===== config.mk =====
export PLATFORM = asap7
export DESIGN_NAME = mux4_rr_sel
export DESIGN_NICKNAME = d
export VERILOG_FILES = /design/src/rtl/mux4_rr_sel.sv
export SDC_FILE = /design/constraint.sdc
export NUM_CORES = 1
export LEC_CHECK = 0
export BUFFER_PORTS_ARGS = -buffer_cell BUFx2_ASAP7_75t_R
export CAP_MARGIN = 25
export CORE_ASPECT_RATIO = 0.75
export CORE_MARGIN = 1
export CORE_UTILIZATION = 56
export CORNER = BC
export DETAILED_ROUTE_END_ITERATION = 8
export GPL_ROUTABILITY_DRIVEN = 1
export HOLD_SLACK_MARGIN = 5.0
export PLACE_DENSITY = 0.8
export SLEW_MARGIN = 20
export SYNTH_ARGS = -nofsm -noshare
export SYNTH_HDL_FRONTEND = slang
export SYNTH_SLANG_ARGS = --single-unit

===== constraint.sdc =====
# times in ps, capacitances in fF
create_clock -name clk -period 310 [get_ports clk]
set_clock_uncertainty 5 [all_clocks]
set_input_delay 0 -clock clk [delete_from_list [all_inputs] [get_ports clk]]
set_output_delay 0 -clock clk [all_outputs]
set_load 2 [all_outputs]

===== src/rtl/mux4_rr_sel.sv =====
// Round-robin select generator for a 4:1 two-bit data mux.
// It grants one producer at a time for a bounded burst and forwards valid/ready between it and the consumer.
module mux4_rr_sel #(
    parameter int MAX_BURST = 4
) (
    input  logic       clk,
    input  logic       rst_n,
    input  logic [3:0] in_valid,
    input  logic       out_ready,
    output logic [1:0] sel,
    output logic [3:0] grant,
    output logic       out_valid,
    output logic [3:0] in_ready,
    output logic       busy
);

    localparam logic [0:0] IDLE = 1'b0;
    localparam logic [0:0] LOCK = 1'b1;
    localparam logic [3:0] BURST_LAST = 4'(MAX_BURST);

    logic [0:0] state_q, state_d;
    logic [1:0] ptr_q, ptr_d;
    logic [3:0] beat_q, beat_d;
    logic [3:0] grant_q, grant_d;
    logic [1:0] sel_q, sel_d;
    logic [1:0] gidx_q, gidx_d;

    logic       isLock;
    logic       curValid;
    logic       xfer;
    logic       relNow;
    logic [3:0] beatInc;
    logic [1:0] searchPtr;
    logic [1:0] probeIdx;
    logic       winFound;
    logic [1:0] winIdx;

    // On release the search starts just past the current owner, so that owner is naturally probed last.
    always_comb begin
        isLock    = (state_q == LOCK);
        curValid  = in_valid[gidx_q];
        xfer      = isLock && curValid && out_ready;
        beatInc   = beat_q + 4'd1;
        relNow    = isLock && (!curValid || (xfer && (beatInc == BURST_LAST)));
        searchPtr = relNow ? (gidx_q + 2'd1) : ptr_q;

        winFound = 1'b0;
        winIdx   = 2'd0;
        probeIdx = 2'd0;
        for (int i = 0; i < 4; i++) begin
            probeIdx = searchPtr + 2'(i);
            if (!winFound && in_valid[probeIdx]) begin
                winFound = 1'b1;
                winIdx   = probeIdx;
            end
        end
    end

    always_comb begin
        state_d = state_q;
        ptr_d   = ptr_q;
        beat_d  = beat_q;
        grant_d = grant_q;
        sel_d   = sel_q;
        gidx_d  = gidx_q;

        if (!isLock) begin
            if (winFound) begin
                state_d = LOCK;
                grant_d = 4'b0001 << winIdx;
                sel_d   = 2'd3 - winIdx;
                gidx_d  = winIdx;
                beat_d  = 4'd0;
            end
        end else if (relNow) begin
            ptr_d = gidx_q + 2'd1;
            if (winFound) begin
                grant_d = 4'b0001 << winIdx;
                sel_d   = 2'd3 - winIdx;
                gidx_d  = winIdx;
                beat_d  = 4'd0;
            end else begin
                state_d = IDLE;
                grant_d = 4'b0000;
            end
        end else if (xfer) begin
            beat_d = beatInc;
        end
    end

    always_ff @(posedge clk or negedge rst_n) begin
        if (!rst_n) begin
            state_q <= IDLE;
            ptr_q   <= 2'd0;
            beat_q  <= 4'd0;
            grant_q <= 4'b0000;
            sel_q   <= 2'b11;
            gidx_q  <= 2'd0;
        end else begin
            state_q <= state_d;
            ptr_q   <= ptr_d;
            beat_q  <= beat_d;
            grant_q <= grant_d;
            sel_q   <= sel_d;
            gidx_q  <= gidx_d;
        end
    end

    // grant_q is zero outside LOCK, so masking by it also gates the handshake while idle.
    assign sel       = sel_q;
    assign grant     = grant_q;
    assign busy      = isLock;
    assign out_valid = isLock && curValid;
    assign in_ready  = isLock ? (grant_q & {4{out_ready}}) : 4'b0000;

endmodule


==> impl_metrics.csv, run 1 <==
group,metric,value,unit
floorplan,start_util,60.40,%
drt,avgViaCountPerCell,6.595,
floorplan,core_area,26.36,um^2
final_layout,antenna_cells,0,
global_route,grt_pass1_wl,517,um
placement,gp_congestion,0.5044,
floorplan,die-area,53.97,um^2
final_layout,drive_above_1_share,41.18,%
clocking,cts_buffers,3,
global_route,grt_usage,7.613,%
floorplan,die_x,8.156,um
clocking,clock-root-buffer,"BUFx2",
setup_path,crit_type,"flip-flop to flip-flop",
pwr,p_sw,0.2183,mW
sta,worstMarginPinSlew,50.48,ps
min_path,min-delay-start,"in_valid[3]",
drt,wl_m2,113,um
final_layout,final_area,19.20,um^2
synthesis,ys_seq_elements,15,
floorplan,placementRows,16,
min_path,hold_path_end,"busy$_DFF_PN0_",
pwr,power_frac_comb,65.6,%
synthesis,yosysTopAreaCell,"DFFASRHQNx1",
drt,antenna_left,0,
drt,dr_wl_m4,39,um
drt,drc,0,
sta,setup_viol,0,
sta,finalHoldViolations,0,
placement,dpl-instance-area,18.40,um^2
final_layout,area_growth,20.61,%
synthesis,synthCells,114,
pwr,vdd_drop_max,4.738,mV
sta,rsz0062_at_grt,"no",
setup_path,cp-start-kind,"flip-flop",
drt,dr_wl_m3,157,um
sta,relSlewSlack,84.23,%
placement,hpwl,251.1,um
drt,wl_per_cell,1.719,um
pwr,p_seq_share,26.5,%
synthesis,netlist_area,15.92,um^2
clocking,path_clk_slew,19,ps
placement,placement.io_buffers,18,
synthesis,ys_seq_area_share,35.71,%
synthesis,synthFlopType,"DFFASRHQNx1",
synthesis,synth_cell_types,38,
setup_path,reg2reg_from,"gidx_q[1]$_DFFE_PN0P_",
sta,min_period,259.3,ps
setup_path,ff2ff_path_depth,7,
drt,vias,1220,
global_route,first_global_vias,1181,
final_layout,layout.nets,161,
synthesis,yosys.area.top_type_share,35.71,%
pwr,power.share.clock,8.0,%
min_path,hold_path_class,"input pin to flip-flop",
sta,min_period_over_period,83.65,%
clocking,htree_levels,1,
run,cap_violations,0,
drt,firstDrtPassIters,3,
synthesis,synth-async-reset-ratio,100.0,%
drt,top_layer,"M5",
setup_path,regToRegSetupSlack,51,ps
sta,slew_violations,0,
synthesis,avgSynthCellArea,0.1397,um^2
global_route,grt_max_degree,16,
setup_path,worstSetupEndpointType,"flip-flop",
sta,fin_tns_setup,0,ps
pwr,p_leak,9.498,nW
sta,max_freq,3.856,GHz
pwr,p_sw_share,43.83,%
setup_path,cp.arrival,272,ps
drt,first_iter_violations,14,
clocking,cts_tree,"done",
setup_path,cp_data_required_time,323,ps
setup_path,rr_endpoint,"grant[3]$_DFFE_PN0P_",
floorplan,io_pins,19,
clocking,clock_latency,31,ps
clocking,clock_path_buffers,2,
pwr,internal_power,0.2797,mW
global_route,gr-total-overflow,0,
synthesis,synth_area_leaders,"DFFASRHQNx1, INVx1, AND2x2, AO21x1, AND3x1",
synthesis,yosysWarnings,1,
setup_path,crit_fanout,7,
outcome,status,"finished clean",
pwr,power_density,25930,mW/mm^2
clocking,clock_sink_count,15,
floorplan,dieHeight,6.617,um
min_path,whs_path_depth,2,
drt,wirelength,318,um
==> logic make-up after synthesis <==
| kind of cell | share of synthesized area, % |
|---|---|
| compound gates | 29.67 |
| xor+xnor | 2.015 |
| other cells | 0.2747 |
| flops | 35.71 |
| buf+inv | 8.700 |
| simple gates | 23.63 |
==> worst max path at each step <==
stage                           from                   end  slack (ps)  depth (start not counted)
2_1_floorplan  gidx_q[0]$_DFFE_PN0P_  grant[3]$_DFFE_PN0P_          76                          8
3_3_place_gp   gidx_q[0]$_DFFE_PN0P_  grant[1]$_DFFE_PN0P_          57                          7
3_5_place_dp   gidx_q[0]$_DFFE_PN0P_  grant[3]$_DFFE_PN0P_          56                          7
4_1_cts        gidx_q[1]$_DFFE_PN0P_  grant[3]$_DFFE_PN0P_          52                          7
5_1_grt        gidx_q[1]$_DFFE_PN0P_  grant[3]$_DFFE_PN0P_          45                          7
6_report       gidx_q[1]$_DFFE_PN0P_  grant[3]$_DFFE_PN0P_          51                          7
==> worst max-delay path, cell delays in order (launching register included) <==
cell	delay (ps)
DFFASRHQNx1	56
INVx1	20
AOI211x1	26
OR3x1	35
OR2x4	31
AND2x2	20
AND4x2	32
AO22x2	17
==> sequential cells by signal, summed over array words and instances, names as in the netlist <==
register,cells
sel,2
busy,1
gidx_q,2
grant,4
ptr_q,2
beat_q,4
==> per-stage QoR <==
stage                     setup slack [ps]  std cells  hold WS (ps)  util [%]  total power [mW]
after floorplan                      76.46        128        -30.79         -            0.4096
after global placement               57.10        174         1.007     69.80            0.4512
after detailed placement             56.36        174        0.9268     69.80            0.4553
after CTS                            52.41        185         5.606     72.84            0.4975
after global routing                 45.28        185         6.762     72.84            0.5150
final                                50.69        185         6.678     72.84            0.4980
==> what timing repair did <==
item	in CTS	in global routing
hold buffers	7	0
endpoints found under the hold margin	19	0
setup buffers	0	0
resized for setup	0	0
==> power by group through the flow <==
stage / Sequential (mW) / Clock, mW / Combinational [mW]
after floorplan: 0.130 / 0 / 0.279
after global placement: 0.133 / 0 / 0.318
after detailed placement: 0.134 / 0 / 0.321
after CTS: 0.132 / 0.0406 / 0.325
after global routing: 0.134 / 0.0427 / 0.339
final: 0.132 / 0.0396 / 0.326
==> cells in the final DEF, fill, tap and decap left out, drive strengths merged <==
| master | count |
|---|---|
| OA21 | 5 |
| AO22 | 3 |
| AOI22 | 1 |
| AO211 | 2 |
| AOI221 | 1 |
| AND3 | 7 |
| OR4 | 2 |
| AND5 | 2 |
| NAND2 | 1 |
| AND4 | 2 |
| DFFASRHQN | 15 |
| AO221 | 2 |
| AOI21 | 1 |
| NOR3 | 1 |
| OR2 | 3 |
| OA31 | 1 |
| TIEHI | 15 |
| AOI211 | 2 |
| XOR2 | 1 |
| NAND3 | 1 |
| OR5 | 1 |
| AND2 | 8 |
| BUF | 29 |
| AO31 | 1 |
| AO32 | 4 |
| XNOR2 | 1 |
| AO21 | 8 |
| OR3 | 4 |
| OAI21 | 5 |
| INV | 21 |
| NOR2 | 3 |
==> cell type report <==
class,instances,area (um^2)
clock buffers,4,0.2916
fillers,131,7.159
inverters,21,1.006
multi-input cells,73,8.806
flip-flops and latches,15,5.686
well taps,32,0.9331
tie cells,15,0.6561
repair buffers,25,1.823
==> cells in the mapped netlist (2+ instances only) <==
| library cell | count |
|---|---|
| AND2x2 | 8 |
| AND3x1 | 7 |
| AND4x2 | 2 |
| AO211x2 | 2 |
| AO21x1 | 8 |
| AO221x1 | 2 |
| AO22x2 | 3 |
| AO32x1 | 4 |
| AOI211x1 | 2 |
| BUFx2 | 2 |
| DFFASRHQNx1 | 15 |
| INVx1 | 17 |
| INVx2 | 3 |
| NOR2x1 | 3 |
| OA21x2 | 5 |
| OAI21x1 | 5 |
| OR2x4 | 2 |
| OR3x1 | 3 |
| OR4x1 | 2 |
==> per-layer routing <==
layer  vias up  GRT usage, %
M7           -             0
M5           0         1.263
M2         639         16.71
M4          15         2.820
M6           0             0
M1         467             -
M3          99         16.11
(Power assumes the default switching activity.)
==> run 2, diff against run 1 <==
==> constraint.sdc (replaced) <==
# times in ps, capacitances in fF
create_clock -name clk -period 265 [get_ports clk]
set_clock_uncertainty 5 [all_clocks]
set_input_delay 0 -clock clk [delete_from_list [all_inputs] [get_ports clk]]
set_output_delay 0 -clock clk [all_outputs]
set_load 2 [all_outputs]
==> impl_metrics.csv, run 2 (synthesis results as in run 1) <==
group,metric,value,unit
outcome,status,"finished clean",
sta,worstMarginPinSlew,51.84,ps
global_route,grt_usage,7.878,%
pwr,power_frac_comb,63.5,%
drt,drc,0,
sta,min_period_over_period,93.26,%
sta,fin_tns_setup,0,ps
sta,max_freq,4.046,GHz
global_route,grt_max_degree,16,
placement,dpl-instance-area,18.57,um^2
clocking,htree_levels,1,
min_path,min-delay-start,"out_ready",
floorplan,dieHeight,6.617,um
clocking,cts_buffers,3,
final_layout,final_common_cell,"BUFx2",
placement,hpwl,241.3,um
sta,finalHoldViolations,0,
clocking,cts_setup_buffers,0,
floorplan,die-area,53.97,um^2
final_layout,final_cell_mix,"BUFx2, INVx1, DFFASRHQNx1, TIEHIx1",
global_route,first_global_vias,1182,
global_route,grt_pass1_wl,531,um
clocking,clock-root-buffer,"BUFx2",
pwr,power_density,31040,mW/mm^2
clocking,path_clk_slew,20,ps
clocking,clock_path_buffers,2,
drt,first_iter_violations,20,
final_layout,final_area,19.68,um^2
final_layout,antenna_cells,0,
floorplan,core_area,26.36,um^2
sta,rsz0062_at_grt,"no",
sta,relSlewSlack,83.80,%
setup_path,crit_fanout,5,
clocking,clock_sink_count,15,
pwr,vdd_drop_max,5.987,mV
floorplan,die_x,8.156,um
placement,placement.io_buffers,18,
pwr,power,0.6110,mW
setup_path,cp_data_required_time,282,ps
drt,firstDrtPassIters,2,
floorplan,placementRows,16,
drt,wirelength,321,um
pwr,power.share.clock,11.3,%
pwr,internal_power,0.3524,mW
setup_path,cp.arrival,264,ps
sta,min_period,247.1,ps
sta,setup_viol,0,
setup_path,crit_type,"flip-flop to flip-flop",
setup_path,worstSetupEndpointType,"flip-flop",
setup_path,reg2reg_from,"beat_q[0]$_DFFE_PN0P_",
final_layout,utilization,74.67,%
min_path,hold_path_class,"input pin to flip-flop",
final_layout,finalNonFillerCells,189,
final_layout,layout.nets,165,
drt,avgViaCountPerCell,6.841,
drt,antenna_left,0,
floorplan,start_util,60.40,%
clocking,clock_latency,32,ps
pwr,p_leak,10.02,nW
final_layout,area_growth,23.63,%
final_layout,nFillCells,125,
final_layout,drive_above_1_share,42.68,%
placement,placedCellCount,176,
floorplan,io_pins,19,
placement,gp_congestion,0.4911,
setup_path,cp-start-kind,"flip-flop",
clocking,cts_tree,"done",
drt,vias,1293,
pwr,p_seq_share,25.2,%
run,cap_violations,0,
pwr,p_sw,0.2585,mW
drt,wl_per_cell,1.698,um
global_route,gr-total-overflow,0,
setup_path,crit_start,"beat_q[0]$_DFFE_PN0P_",
sta,slew_violations,0,
pwr,p_sw_share,42.31,%
[run 2: final timing paths]
kind                            slack, ps               endpoint  cells after the start
worst max-delay path                   18   grant[1]$_DFFE_PN0P_                      8
worst min-delay path                    7  beat_q[0]$_DFFE_PN0P_                      5
worst max register to register         18   grant[1]$_DFFE_PN0P_                      8
worst min register to register         36     sel[0]$_DFFE_PN1P_                      1
max in group asynchronous             213     sel[0]$_DFFE_PN1P_                      5
min in group asynchronous              11   grant[3]$_DFFE_PN0P_                      5
[run 2: stage by stage]
stage / setup slack (ps) / hold slack (ps)
after floorplan: 31.46 / -30.79
after global placement: 25.40 / 1.060
after detailed placement: 22.07 / 0.9832
after CTS: 20.46 / 5.337
after global routing: 13.84 / 6.573
final: 17.86 / 6.877
[run 2: routing by layer]
| metal | track usage [%] | up-vias | wire length, um |
|---|---|---|---|
| M1 | - | 476 | - |
| M2 | 16.82 | 702 | 112 |
| M3 | 16.42 | 96 | 159 |
| M4 | 3.430 | 19 | 39 |
| M5 | 1.684 | 0 | 10 |
| M6 | 0 | 0 | 0 |
| M7 | 0 | - | 0 |
[run 2: power groups by stage]
| stage | Sequential, mW | Combinational [mW] | Clock, mW |
|---|---|---|---|
| finish | 0.154 | 0.388 | 0.0691 |
| global route | 0.156 | 0.403 | 0.0732 |
| CTS | 0.154 | 0.386 | 0.0700 |
| detailed placement | 0.156 | 0.381 | 0 |
| global placement | 0.156 | 0.377 | 0 |
| floorplan | 0.153 | 0.327 | 0 |
[run 2: worst max-delay path, stage by stage, from the launching register on]
cell and delay, ps:
DFFASRHQNx1 58, NOR2x1 16, AND5x2 37, OA31x2 24
OAI21x1 14, INVx2 11, AO21x1 19, AND4x2 33
AO22x2 18
[run 2: what timing repair did]
item | 4_1_cts | 5_1_grt
endpoints found under the hold margin | 20 | 0
hold buffers | 9 | 0
resized for setup | 0 | 0
[run 2: final cells by class]
cell class	instances	area, um^2	share of cell area (%)
well taps	32	0.9331	4.741
flip-flops and latches	15	5.686	28.89
repair buffers	29	2.143	10.89
clock buffers	4	0.4520	2.296
multi-input cells	73	8.806	44.74
tie cells	15	0.6561	3.333
inverters	21	1.006	5.111
==> run 3, diff against run 2 <==
==> config.mk (replaced) <==
export PLATFORM = asap7
export DESIGN_NAME = mux4_rr_sel
export DESIGN_NICKNAME = d
export VERILOG_FILES = /design/src/rtl/mux4_rr_sel.sv
export SDC_FILE = /design/constraint.sdc
export NUM_CORES = 1
export LEC_CHECK = 0
export CAP_MARGIN = 25
export CORE_ASPECT_RATIO = 0.75
export CORE_MARGIN = 1
export CORE_UTILIZATION = 60
export CORNER = BC
export DETAILED_ROUTE_END_ITERATION = 8
export DONT_BUFFER_PORTS = 1
export GPL_ROUTABILITY_DRIVEN = 1
export PLACE_DENSITY = 0.78
export SLEW_MARGIN = 20
export SYNTH_ARGS = -nofsm -noshare
export SYNTH_HDL_FRONTEND = slang
export SYNTH_SLANG_ARGS = --single-unit
==> impl_metrics.csv, run 3 (synthesis results as in run 1) <==
group,metric,value,unit
setup_path,slowest_stage,"DFFASRHQNx1",
floorplan,die_x,7.948,um
global_route,grt_usage,8.699,%
drt,wirelength,334,um
setup_path,crit_type,"flip-flop to flip-flop",
setup_path,cp_cell_sequence,"OR2x2 > OR5x1 > AND5x1 > OR4x1 > AO21x1 > NAND3x1 > BUFx2 > AO32x1",
clocking,clock_path_buffers,2,
sta,min_period,257.3,ps
pwr,p_leak,9.461,nW
pwr,power,0.6008,mW
pwr,vdd_drop_max,14.78,mV
setup_path,cp_data_required_time,281,ps
floorplan,placementRows,16,
sta,fin_tns_setup,0,ps
drt,antenna_left,0,
setup_path,worst_path_largest_cell_delay,59,ps
sta,slew_violations,0,
sta,rsz0062_at_grt,"no",
setup_path,crit_fanout,5,
final_layout,area_growth,19.05,%
setup_path,regToRegSetupSlack,8,ps
clocking,cts.repair.resized,0,
final_layout,final_common_cell,"BUFx2",
clocking,clock_latency,33,ps
setup_path,reg2reg_from,"beat_q[0]$_DFFE_PN0P_",
setup_path,worstSetupEndpointType,"flip-flop",
sta,setup_viol,0,
placement,post-place-ws,23.54,ps
sta,worst_slack,7.670,ps
setup_path,cp.arrival,273,ps
floorplan,dieHeight,6.461,um
global_route,first_global_vias,1180,
run,cap_violations,0,
min_path,hold_path_class,"input pin to asynchronous set/reset pin",
setup_path,rr_endpoint,"grant[0]$_DFFE_PN0P_",
placement,gp_congestion,0.4845,
global_route,gr-total-overflow,0,
floorplan,die-area,51.35,um^2
floorplan,io_pins,19,
drt,drc,0,
clocking,htree_levels,1,
final_layout,drive_above_1_share,38.78,%
sta,max_freq,3.886,GHz
sta,whs,-0.2724,ps
clocking,cts_buffers,3,
placement,placement.io_buffers,0,
setup_path,cp-start-kind,"flip-flop",
final_layout,final_area,18.95,um^2
final_layout,final_cell_mix,"BUFx2, INVx1, DFFASRHQNx1, TIEHIx1",
sta,worstMarginPinSlew,51.07,ps
placement,placedCellCount,158,
drt,first_iter_violations,43,
outcome,violations,"negative hold slack",
drt,wl_per_cell,1.866,um
floorplan,core_area,25.43,um^2
outcome,status,"complete, but fails checks",
clocking,clock-root-buffer,"BUFx2",
clocking,path_clk_slew,22,ps
final_layout,layout.nets,155,
placement,dpl-instance-area,17.26,um^2
sta,finalHoldViolations,1,
placement,hpwl,233.1,um
drt,avgViaCountPerCell,7.056,
clocking,cts_tree,"done",
sta,min_period_over_period,97.11,%
clocking,clock_sink_count,15,
global_route,grt_max_degree,16,
sta,relSlewSlack,84.04,%
pwr,power_density,31700,mW/mm^2
global_route,grt_pass1_wl,557,um
setup_path,ff2ff_path_depth,8,
clocking,cts_setup_buffers,0,
floorplan,start_util,62.61,%
final_layout,utilization,74.54,%
drt,firstDrtPassIters,2,
final_layout,finalNonFillerCells,179,
final_layout,nFillCells,119,
drt,vias,1263,
final_layout,antenna_cells,0,
## run 3: power breakdown
group | switching, mW | leakage (nW) | total [mW] | internal (mW)
combinational | 0.197 | 7.40 | 0.376 | 0.179
sequential | 0.0300 | 1.70 | 0.154 | 0.124
clock | 0.0299 | 0.359 | 0.0706 | 0.0407
## run 3: worst max path at each step
stage	from	slack [ps]	endpoint	cells after the start
2_1_floorplan	gidx_q[0]$_DFFE_PN0P_	31	grant[3]$_DFFE_PN0P_	8
3_3_place_gp	gidx_q[0]$_DFFE_PN0P_	27	grant[3]$_DFFE_PN0P_	8
3_5_place_dp	beat_q[0]$_DFFE_PN0P_	24	grant[3]$_DFFE_PN0P_	8
4_1_cts	beat_q[0]$_DFFE_PN0P_	12	grant[0]$_DFFE_PN0P_	8
5_1_grt	beat_q[0]$_DFFE_PN0P_	3	grant[0]$_DFFE_PN0P_	8
6_report	beat_q[0]$_DFFE_PN0P_	8	grant[0]$_DFFE_PN0P_	8
## run 3: area by class of cell
class	count	area [um^2]	share of cell area (%)
inverter	21	1.006	5.308
multi-input combinational	73	8.806	46.46
timing repair buffer	19	1.414	7.462
tie	15	0.6561	3.462
clock buffer	4	0.4520	2.385
sequential	15	5.686	30.00
tap	32	0.9331	4.923
## run 3: critical path: cells and delay by family, from the launching register on
kind	cells	cell delay [ps]
compound gates	2	38
buf+inv	1	17
flops	1	59
simple gates	5	126
## run 3: per-layer routing
metal	wire, um	up-vias	global-route usage, %
M3	165	105	17.68
M7	0	-	0
M6	0	0	0
M5	14	0	1.951
M2	113	686	19.88
M1	-	455	-
M4	41	17	3.018
## run 3: repair_timing
| item | CTS | global route |
|---|---|---|
| endpoints found under the setup margin | 0 | 0 |
| hold buffers | 17 | 0 |
| hold endpoints to repair | 29 | 0 |
